$ cat src/rtl/accel_task_loader.sv
// Streams initial entries into the InexRecur/state regfiles, then runs the accelerator until done.
// Optional ACC_LOADER_CLEAR_EN: zero-fill the unused tail of both regfiles before the run.
module accel_task_loader #(
    parameter int DEPTH = 4096,
    parameter int AW    = 12
) (
    input  logic          clk,
    input  logic          rst_n,
    input  logic          load_req,
    input  logic          s_valid,
    output logic          s_ready,
    input  logic [31:0]   s_inexrecur,
    input  logic [17:0]   s_state,
    input  logic          s_last,
    input  logic          acc_done,
    output logic          ran_we_InexRecur,
    output logic [AW-1:0] ran_w_addr_InexRecur,
    output logic [31:0]   ran_w_data_InexRecur,
    output logic          ran_we_state_external,
    output logic [AW-1:0] ran_w_addr_state_external,
    output logic [17:0]   ran_w_data_state_external,
    output logic          is_start,
    output logic          busy,
    output logic [AW:0]   entry_cnt,
    output logic          load_done,
    output logic          err_overflow
);

    typedef enum logic [2:0] {
        S_IDLE,
        S_LOAD,
        S_CLEAR,
        S_RUN,
        S_DONE
    } state_t;

    localparam logic [AW:0] FULL_CNT = (AW+1)'(DEPTH);

    state_t        state;
    state_t        state_nxt;
    logic          fin;
    logic [AW:0]   cnt;
    logic          ovf_r;
    logic          we_r;
    logic [AW-1:0] addr_r;
    logic [31:0]   ir_r;
    logic [17:0]   st_r;
    logic          is_start_r;
    logic          full;
    logic          ready_c;
    logic          accept;
    logic          overflow_hit;
`ifdef ACC_LOADER_CLEAR_EN
    logic [AW:0]   clr_addr;
    logic          clr_active;
`endif

    always_ff @(posedge clk or negedge rst_n) begin
        if (!rst_n) begin
            state <= S_IDLE;
        end else begin
            state <= state_nxt;
        end
    end

    always_comb begin
        state_nxt    = state;
        full         = (cnt == FULL_CNT);
        ready_c      = (state == S_LOAD) && !fin && !full;
        accept       = s_valid && ready_c;
        overflow_hit = (state == S_LOAD) && !fin && full && s_valid;
        case (state)
            S_IDLE: begin
                if (load_req) begin
                    state_nxt = S_LOAD;
                end
            end
            S_LOAD: begin
                // fin is registered, so the final beat's write has already been presented
                if (fin) begin
`ifdef ACC_LOADER_CLEAR_EN
                    state_nxt = full ? S_RUN : S_CLEAR;
`else
                    state_nxt = S_RUN;
`endif
                end
            end
            S_CLEAR: begin
`ifdef ACC_LOADER_CLEAR_EN
                if (clr_addr == FULL_CNT) begin
                    state_nxt = S_RUN;
                end
`else
                state_nxt = S_RUN;
`endif
            end
            S_RUN: begin
                if (acc_done) begin
                    state_nxt = S_DONE;
                end
            end
            S_DONE: begin
                state_nxt = S_IDLE;
            end
            default: begin
                state_nxt = S_IDLE;
            end
        endcase
    end

`ifdef ACC_LOADER_CLEAR_EN
    always_comb begin
        clr_active = (state == S_CLEAR) && (clr_addr != FULL_CNT);
    end
`endif

    always_ff @(posedge clk or negedge rst_n) begin
        if (!rst_n) begin
            fin        <= 1'b0;
            cnt        <= '0;
            ovf_r      <= 1'b0;
            we_r       <= 1'b0;
            addr_r     <= '0;
            ir_r       <= '0;
            st_r       <= '0;
            is_start_r <= 1'b0;
`ifdef ACC_LOADER_CLEAR_EN
            clr_addr   <= '0;
`endif
        end else begin
            we_r       <= 1'b0;
            is_start_r <= (state == S_RUN) && (state_nxt == S_RUN);
            if ((state == S_IDLE) && load_req) begin
                cnt   <= '0;
                ovf_r <= 1'b0;
                fin   <= 1'b0;
            end
            if (accept) begin
                we_r   <= 1'b1;
                addr_r <= cnt[AW-1:0];
                ir_r   <= s_inexrecur;
                st_r   <= s_state;
                cnt    <= cnt + (AW+1)'(1);
                if (s_last) begin
                    fin <= 1'b1;
                end
            end
            if (overflow_hit) begin
                ovf_r <= 1'b1;
                fin   <= 1'b1;
            end
`ifdef ACC_LOADER_CLEAR_EN
            if ((state == S_LOAD) && (state_nxt == S_CLEAR)) begin
                clr_addr <= cnt;
            end
            if (clr_active) begin
                we_r     <= 1'b1;
                addr_r   <= clr_addr[AW-1:0];
                ir_r     <= '0;
                st_r     <= '0;
                clr_addr <= clr_addr + (AW+1)'(1);
            end
`endif
        end
    end

    assign s_ready                   = ready_c;
    assign ran_we_InexRecur          = we_r;
    assign ran_w_addr_InexRecur      = addr_r;
    assign ran_w_data_InexRecur      = ir_r;
    assign ran_we_state_external     = we_r;
    assign ran_w_addr_state_external = addr_r;
    assign ran_w_data_state_external = st_r;
    assign is_start                  = is_start_r;
    assign busy                      = (state != S_IDLE);
    assign entry_cnt                 = cnt;
    assign load_done                 = (state == S_DONE);
    assign err_overflow              = ovf_r;

endmodule

$ cat config.mk
export PLATFORM = asap7
export DESIGN_NAME = accel_task_loader
export DESIGN_NICKNAME = d
export VERILOG_FILES = /design/src/rtl/accel_task_loader.sv
export SDC_FILE = /design/constraint.sdc
export NUM_CORES = 1
export LEC_CHECK = 0
export BUFFER_PORTS_ARGS = -buffer_cell BUFx2_ASAP7_75t_R
export CORE_ASPECT_RATIO = 1.75
export CORE_MARGIN = 0.5
export CORE_UTILIZATION = 30
export CORNER = BC
export CTS_BUF_LIST = BUFx8_ASAP7_75t_R
export DETAILED_ROUTE_END_ITERATION = 10
export GPL_ROUTABILITY_DRIVEN = 0
export PLACE_DENSITY = 0.61
export SYNTH_ARGS = -nofsm -noshare
export SYNTH_HDL_FRONTEND = slang
export SYNTH_SLANG_ARGS = --single-unit
$ cat constraint.sdc
# times in ps, capacitances in fF
create_clock -name clk -period 270 [get_ports clk]
set_input_delay 40.5 -clock clk [delete_from_list [all_inputs] [get_ports clk]]
set_output_delay 40.5 -clock clk [all_outputs]
set_load 5 [all_outputs]
Word level (Yosys, flattened, before mapping)
Cells that the tools add are included.

word-level totals
  register bits = 82
  input bits = 56
  output and inout bits = 94
  logic and storage cells = 42

operators by class
  add/subtract/negate cells = 1
  eq/ne operators = 6
  muxes and demuxes = 13
  reduce and logical (&&, ||, !) cells = 13

operator list
  operator                 number
  $mux W13                 2
  $add A13 B1 Y13 const B  1
  $eq A13 B13 Y1 const B   1
  $pmux W3 S4              1
  $eq A3 B2 Y1 const B     3
  $mux W3                  3
  $logic_and A1 B1 Y1      7
  $mux W1                  7
  $reduce_bool A2 Y1       2
  $eq A3 B1 Y1 const B     1
  $eq A3 B3 Y1 const B     1
  $logic_not A3 Y1         1
  $reduce_bool A3 Y1       1
  $logic_not A1 Y1         2

Logic depth before layout (Yosys ltp)
Gate-level depths: netlist of the first run.

  word-level depth = 6
  gate-level depth with buffers = 9
  depth with buffers taken out = 6

Least setup slack after synthesis of the first run
OpenSTA, ideal clock, no wires.

  path kind = register to register
  start point = reg cnt[0] (netlist: entry_cnt[0])
  end point = reg addr_r[8] (netlist: ran_w_addr_InexRecur[8])
  setup time = 14.7 ps
  data arrival time = 215.5 ps
  required time = 255.3 ps
  setup slack = 39.8 ps
  cell stages (with the launch flop) = 9
  buffers on the path = 2
  period minus slack after synthesis = 230.2 ps
  cells stage by stage = DFFASRHQNx1 > INVx1 > OR5x1 > OAI21x1 > INVx2 > BUFx6f > BUFx6f > NAND2x1 > OA21x2

on the way
  word-level cells in the longest chain between the ends = 4

ends and longest elaborated chain
  item                    line  text
  start, declared         42    logic [AW:0] cnt;
  start signal, assigned  143   cnt <= cnt + (AW+1)'(1);
  $eq A13 B13 Y1          68    full = (cnt == FULL_CNT);
  $logic_not A1 Y1        69    ready_c = (state == S_LOAD) && !fin && !full;
  $logic_and A1 B1 Y1     69
  $logic_and A1 B1 Y1     70    accept = s_valid && ready_c;
  end signal, assigned    140   addr_r <= cnt[AW-1:0];
  end, declared           45    logic [AW-1:0] addr_r;

Every way passes these cells.
A chain may end at the register's enable or synchronous reset.

Final worst setup path of the first run
  start point = reg cnt[1] (netlist: entry_cnt[1])
  end point = out s_ready

on the way
  word-level cells in the longest chain between the ends = 3

ends and longest elaborated chain
  item                 line  text
  $eq A13 B13 Y1       68
  $logic_not A1 Y1     69
  $logic_and A1 B1 Y1  69
  end, declared        11    output logic s_ready,

Every way passes these cells.

==> reports/metrics.csv, run 1 <==
metric,value,unit
die area,216,µm²
sequential cell area fraction in the yosys report,55.5,%
First-pass DRT Iterations,3,
number of routed nets with antenna violations,0,
startpoint types,register,
fillers,953,
clk slew on worst S/H paths,12,ps
Setup Buffers After CTS,0,
ys flop type,DFFASRHQNx1,
HPWL Detailed,900,µm
hold violation count in the final report,0,
WL M3,648,µm
RSZ-0062 raised after global routing,no,
Post-route DRC,0,
CP Cell Sequence,INVx1 > OR5x1 > NOR2x1 > INVx1 > AND5x1 > BUFx2,
routed vias,4108,
row count,66,
first-pass GRT wire length,1.88,mm
vias in the first global route,4142,
crit end category,primary output,
Worst Max-Slew Pin Slew,118,ps
Yosys warning total,1,
hold_ws,4.56,ps
number of max-cap violations,0,
core area,183,µm²
via/cell ratio,5.48,
Hold Buf Count CTS,0,
fin crit share,95.2,%
GRT overflow,0,
Ports,150,
area occupied by multi-input gates,18.3,µm²
maximum vdd drop,8.02,mV
Setup TNS,0,ps
Mapped Area,56.0,µm²
"Min Clock Period, post-route",257,ps
Rel. slew slack,63.1,%
M4 wire len,86,µm
Fmax,3890,MHz
arrival time of the worst setup path,217,ps
Final Max Slew Viols,0,
htree depth,3,
clock buffer depth,2,
post-CTS sizing,0,
critical-path maximum fanout,5,
die height,19.1,µm
CP Class,reg2out,
gr usage total,6.91,%
Worst-Skew Late Latency,41,ps
Root Buffer,BUFx8,
pin count of the biggest net entering global routing,62,
fin nets,668,
ant diodes,0,
Synth Register Bits,82,
Syn Inst Count,398,
ys async rst share,100,%
Avg Inst Size Synth,0.141,µm²
Setup Skew,3.01,ps
worst-path cell with the longest stage delay,DFFASRHQNx1,
Initial DRC Count,119,
leakage,33.9,nW
Num CTS Buffers,9,
Hold WC Path Type,in2async,
Power Dens Cells,32500,mW/mm²
Final setup viols,0,
register area,31.1,µm²
Routed WL,1.19,mm
CP most frequent cell,INVx1,
status,"finished, final reports clean",
fraction of layout cells with a size suffix above 1,39.2,%
"slowest stage delay, CP",53,ps
WL/cell,1.59,µm
data required time at the worst endpoint,230,ps
synthesis-to-finish area growth,33.1,%
CTS tree,built,
WL M2,387,µm
input/output buffers,149,
worst reg2reg path depth,6,
die width,11.3,µm
Clock Sinks,82,
Starting Density,30.6,%
number of unique standard cell types used by synthesis,27,
-- synth_stat cells (3+ instances only) --
| cell | count | area share (%) |
|---|---|---|
| BUFx2 | 22 | 2.9 |
| AND3x1 | 12 | 1.9 |
| OAI21x1 | 5 | 1.0 |
| AO21x1 | 53 | 8.3 |
| OR5x1 | 3 | 0.63 |
| AO221x1 | 5 | 1.3 |
| AOI21x1 | 3 | 0.63 |
| NAND2x1 | 16 | 2.5 |
| OR4x1 | 4 | 0.73 |
| DFFASRHQNx1 | 82 | 56 |
| AND2x2 | 51 | 8.0 |
| BUFx3 | 8 | 1.3 |
| OA21x2 | 18 | 3.3 |
| OR2x2 | 3 | 0.47 |
| NOR2x1 | 6 | 0.94 |
| OR3x1 | 7 | 1.1 |
| INVx1 | 86 | 6.7 |
-- logic make-up (layout without fill, tap and decap cells) --
logic type	count (synthesis)	in the layout	synth area share (%)
other cells	1	82	0.0781
compound gates	87	87	15.2
flops	82	82	55.5
simple gates	108	108	17.6
buf+inv	120	258	11.7
-- per-layer routing --
metal	track usage, %	up-vias	share of wire (%)
M4	2.03	100	7.2
M2	12.9	2211	32
M7	0	-	0
M3	15.2	225	54
M5	3.31	0	5.8
M1	-	1572	-
M6	0	0	0
-- path summary, 6_finish.rpt --
| check | from | end | slack (ps) |
|---|---|---|---|
| worst max-delay path | entry_cnt[1] | s_ready | 13 |
| worst min-delay path | rst_n | ran_w_addr_InexRecur[1] | 5 |
| worst max register to register | entry_cnt[1] | ran_w_data_state_external[0] | 29 |
| worst min register to register | ran_w_data_InexRecur[6] | ran_w_data_InexRecur[6] | 48 |
| max in group asynchronous | rst_n | ran_w_data_state_external[3] | 200 |
| min in group clk | acc_done | state[2] | 13 |
-- worst max-delay path, delay by kind of cell (launching register included) --
family	cells	cell delay, ps
and+or+nand+nor	3	70
DFF	1	53
buffers and inverters	3	51
-- sequential cells by signal, summed over array words and instances (netlist names) --
signal,flops
ran_w_data_InexRecur,32
ran_w_data_state_external,18
entry_cnt,13
ran_w_addr_InexRecur,12
state,3
err_overflow,1
fin,1
is_start,1
ran_we_InexRecur,1
-- stage by stage --
stage          setup WS, ps  area, µm²  instances  total power (W)  util, %
3_5_place_dp           34.7       72.2        733          0.00208     39.5
4_1_cts                11.7       74.5        749          0.00244     40.8
3_3_place_gp           40.4       72.2        733          0.00207     39.5
2_1_floorplan          39.8       59.5        479          0.00178        -
6_report               13.0       74.5        749          0.00242     40.8
5_1_grt                4.67       74.5        749          0.00250     40.8
-- layout by cell type, fill, tap and decap left out, types with 4 or more instances in the layout --
cell	count
NOR2x1	6
OA21x2	18
NAND2x1	16
AO21x1	53
OAI21x1	5
OR3x1	7
AND2x2	51
AND3x1	12
OR4x1	4
AO221x1	5
BUFx2	149
DFFASRHQNx1	82
TIEHIx1	82
INVx1	88
BUFx8	12
-- cell type report --
class,count,area share [%]
multi-input combinational,195,24.6
timing repair buffer,155,15.5
clock buffer,12,2.82
tap,132,5.16
sequential,82,41.7
inverter,87,5.13
clock inverter,4,0.274
tie,82,4.81
-- where the power goes --
group          switching [W]  internal, W  leakage, nW
Clock               0.000155     0.000204         1.92
Sequential         0.0000775     0.000698         9.15
Combinational       0.000787     0.000497         22.9
Power figures use the tool's default switching activity.
==> inputs of run 2 (changes only) <==
--- a/config.mk
+++ b/config.mk
@@ -6,7 +6,7 @@
 export NUM_CORES = 1
 export LEC_CHECK = 0
 export BUFFER_PORTS_ARGS = -buffer_cell BUFx2_ASAP7_75t_R
-export CORE_ASPECT_RATIO = 1.75
+export CORE_ASPECT_RATIO = 0.75
 export CORE_MARGIN = 0.5
 export CORE_UTILIZATION = 30
 export CORNER = BC
==> run 2 against run 1 <==
Clock skew fell by 0.33 ps. Maximum frequency rose by 0.75%. Power fell by 1.1%. First-iteration DRC count is 16% lower.
==> reports/metrics.csv, run 2 (synthesis gave the netlist of run 1 again) <==
metric,value,unit
Clock Sinks,82,
htree depth,3,
Final setup viols,0,
Num CTS Buffers,9,
clk slew on worst S/H paths,14,ps
input/output buffers,149,
Final Max Slew Viols,0,
Starting Density,30.7,%
CP top delay family,simple AND/OR/NAND/NOR gates,
first-pass GRT wire length,1.86,mm
routed vias,4171,
number of routed nets with antenna violations,0,
crit end category,primary output,
Setup TNS,0,ps
worst-path cell with the longest stage delay,DFFASRHQNx1,
arrival time of the worst setup path,215,ps
Fmax,3920,MHz
maximum vdd drop,10.9,mV
Setup Buffers After CTS,0,
gr usage total,6.74,%
hold violation count in the final report,0,
Setup Skew,2.67,ps
row count,43,
CP Buf/Inv Count,3,
die width,16.8,µm
CTS tree,built,
HPWL Detailed,855,µm
CP most frequent cell,INVx1,
core area,182,µm²
Hold WC Path Type,in2reg,
Rel. slew slack,64.1,%
fin nets,671,
"commonest non-fill, non-tap cell in the layout",BUFx2,
M4 wire len,127,µm
Ports,150,
vias in the first global route,4017,
GRT overflow,0,
"Min Clock Period, post-route",255,ps
Power Dens Cells,32600,mW/mm²
via/cell ratio,5.92,
Post-route DRC,0,
critical-path maximum fanout,5,
"slowest stage delay, CP",53,ps
First-pass DRT Iterations,4,
data required time at the worst endpoint,230,ps
Initial DRC Count,100,
WL M3,515,µm
Placed Instances,690,
post-route insts no fill,705,
CP Class,reg2out,
CP Cell Sequence,INVx1 > OR5x1 > NOR2x1 > INVx1 > AND5x1 > BUFx2,
Routed WL,1.16,mm
Largest register FFs,32,
WL M2,465,µm
number of max-cap violations,0,
RSZ-0062 raised after global routing,no,
ant diodes,0,
post-CTS sizing,0,
fin crit share,94.5,%
startpoint types,register,
Worst-Skew Late Latency,41,ps
die area,215,µm²
Root Buffer,BUFx8,
fraction of layout cells with a size suffix above 1,39.6,%
pin count of the biggest net entering global routing,59,
status,"finished, final reports clean",
"commonest non-fill, non-tap cells in the layout","BUFx2 (149), INVx1 (87), DFFASRHQNx1 (82), TIEHIx1 (82), AO21x1 (53)",
leakage,34.2,nW
clock buffer depth,2,
top routing layer in use,M5,
Worst Max-Slew Pin Slew,115,ps
synthesis-to-finish area growth,31.0,%
Hold Buf Count CTS,0,
die height,12.8,µm
WL/cell,1.65,µm
-- run 2: cell types whose count changed in the layout (fill, tap and decap cells not counted) --
cell / before / now
INVx3: 0 / 2
INVx1: 88 / 87
INVx4: 0 / 2
BUFx6f: 3 / 6
BUFx8: 12 / 9
INVx2: 3 / 2
-- run 2: per-layer routing --
metal | vias to the layer above | track usage, %
M7 | - | 0
M6 | 0 | 0
M5 | 0 | 2.44
M4 | 80 | 2.88
M3 | 284 | 12.4
M2 | 2230 | 15.5
M1 | 1577 | -
-- run 2: cell type report --
cell class,instances,area [µm²]
Sequential cell,82,31.1
Fill cell,927,109
Multi-Input combinational cell,195,18.3
Clock buffer,9,1.57
Timing Repair Buffer,158,12.0
Tap cell,86,2.51
Clock inverter,6,0.423
Tie cell,82,3.59
Inverter,87,3.82
-- run 2: power breakdown --
part / switching (W) / internal [W] / total, W
Combinational: 0.000789 / 0.000506 / 0.00129
Sequential: 0.0000700 / 0.000698 / 0.000768
Clock: 0.000169 / 0.000161 / 0.000330
-- run 2: worst paths after layout --
kind / end / start / cells after the start / slack, ps
max in group asynchronous: ran_w_data_state_external[4] / rst_n / 2 / 185
min reg2reg: ran_w_data_InexRecur[9] / ran_w_data_InexRecur[9] / 2 / 48
max reg2reg: entry_cnt[5] / state[0] / 7 / 35
max: s_ready / entry_cnt[1] / 6 / 15
min: state[2] / acc_done / 2 / 14
min in group asynchronous: ran_w_addr_InexRecur[3] / rst_n / 1 / 20
-- run 2: through the flow --
step	cell area, µm²	total power (W)	utilization [%]	setup WS (ps)	hold slack (ps)
after floorplan	59.5	0.00178	-	39.8	23.6
after global routing	73.3	0.00248	40.2	7.73	13.0
after detailed placement	71.3	0.00208	39.1	38.2	47.7
after CTS	73.3	0.00241	40.2	14.0	12.3
after global placement	71.3	0.00207	39.1	40.8	47.8
final	73.3	0.00239	40.2	14.9	14.2
-- run 2: worst reg2reg max path, delay by kind of cell (launching register included) --
family | cells | stage delay [ps]
DFF | 1 | 49
AOI/OAI and AO/OA | 2 | 31
and+or+nand+nor | 2 | 62
buffers and inverters | 3 | 79
==> inputs of run 3 (changes only) <==
--- a/config.mk
+++ b/config.mk
@@ -14,6 +14,7 @@
 export DETAILED_ROUTE_END_ITERATION = 10
 export GPL_ROUTABILITY_DRIVEN = 0
 export PLACE_DENSITY = 0.61
+export RECOVER_POWER = 25
 export SYNTH_ARGS = -nofsm -noshare
 export SYNTH_HDL_FRONTEND = slang
 export SYNTH_SLANG_ARGS = --single-unit
==> run 3 against run 2 <==
Global-route usage unchanged. Largest power group unchanged. Via count up 0.12%. Routed wire length increased by 0.26%. Die area is the same. Maximum frequency decreased by 0.19%. Cell count unchanged. Highest routed layer unchanged. Clock power barely moved.
==> reports/metrics.csv, run 3 (synthesis gave the netlist of run 1 again) <==
metric,value,unit
status,"finished, final reports clean",
synthesis-to-finish area growth,30.7,%
WL/cell,1.65,µm
crit end category,primary output,
"commonest non-fill, non-tap cells in the layout","BUFx2 (151), INVx1 (87), DFFASRHQNx1 (82), TIEHIx1 (82), AO21x1 (53)",
hold_sp,acc_done,
RSZ-0062 raised after global routing,no,
Power Dens Cells,32700,mW/mm²
Ports,150,
Starting Density,30.7,%
fin nets,671,
Setup Skew,2.71,ps
vias in the first global route,4017,
Post-route DRC,0,
Setup Buffers After CTS,0,
Fmax,3910,MHz
Layout Utilization,40.1,%
die width,16.8,µm
die height,12.8,µm
maximum vdd drop,10.9,mV
fraction of layout cells with a size suffix above 1,39.6,%
Final setup viols,0,
ant diodes,0,
CTS tree,built,
dpl ws,38.2,ps
row count,43,
Num CTS Buffers,9,
arrival time of the worst setup path,215,ps
post-CTS sizing,0,
hold violation count in the final report,0,
"Min Clock Period, post-route",256,ps
routed vias,4176,
r2r startpoint,state[0],
Initial DRC Count,87,
HPWL Detailed,855,µm
critical-path maximum fanout,5,
via/cell ratio,5.92,
Root Buffer,BUFx8,
data required time at the worst endpoint,230,ps
startpoint types,register,
core area,182,µm²
Routed WL,1.16,mm
Worst-Skew Late Latency,41,ps
Final Power,0.00239,W
fin crit share,94.7,%
Rel. slew slack,65.5,%
hold_ws,14.2,ps
input/output buffers,149,
clk slew on worst S/H paths,14,ps
CP Class,reg2out,
GRT overflow,0,
Worst Max-Slew Pin Slew,111,ps
clock buffer depth,2,
number of routed nets with antenna violations,0,
Largest register FFs,32,
Setup WS post-layout,14.4,ps
first-pass GRT wire length,1.86,mm
Hold Buf Count CTS,0,
htree depth,3,
First-pass DRT Iterations,2,
number of max-cap violations,0,
die area,215,µm²
gr usage total,6.74,%
pin count of the biggest net entering global routing,59,
Clock Sinks,82,
CP startpoint,entry_cnt[1],
leakage,34.0,nW
"commonest non-fill, non-tap cell in the layout",BUFx2,
Hold WC Path Type,in2reg,
Final Max Slew Viols,0,
Setup TNS,0,ps
==> run 3: layout make-up <==
type                    count  area (µm²)
tie cells                  82        3.59
inverters                  87        3.82
clock inverters             6       0.423
well taps                  86        2.51
clock buffers               9        1.57
repair buffers            158        11.9
fillers                   926         109
flip-flops and latches     82        31.1
multi-input cells         195        18.3
==> run 3: stage by stage <==
stage	area (µm²)	std cells
3_5_place_dp	71.3	690
2_1_floorplan	59.5	479
4_1_cts	73.3	705
6_report	73.2	705
3_3_place_gp	71.3	690
5_1_grt	73.2	705
==> run 3: final timing paths <==
kind	slack, ps	cells after the start	endpoint
min in group asynchronous	19	1	ran_w_addr_InexRecur[3]
min	14	2	state[2]
max	14	6	s_ready
max reg2reg	34	7	entry_cnt[5]
min reg2reg	48	2	ran_w_data_InexRecur[9]
max in group asynchronous	164	2	ran_w_data_state_external[4]
==> run 3: worst max-delay path, stage by stage (launching register included) <==
cell	delay [ps]
DFFASRHQNx1	53
INVx1	21
OR5x1	25
NOR2x1	15
INVx1	8
AND5x1	30
BUFx2	20
==> run 3: where the power goes <==
group	internal (W)	leakage, nW	switching (W)
Sequential	0.000698	9.15	0.0000701
Combinational	0.000505	23.2	0.000789
Clock	0.000161	1.65	0.000169
==> run 3: per-layer routing <==
| layer | track usage, % | wire length [µm] | vias to the layer above |
|---|---|---|---|
| M7 | 0 | 0 | - |
| M6 | 0 | 0 | 0 |
| M5 | 2.44 | 52 | 0 |
| M4 | 2.88 | 122 | 80 |
| M3 | 12.4 | 516 | 283 |
| M2 | 15.5 | 472 | 2236 |
| M1 | - | - | 1577 |
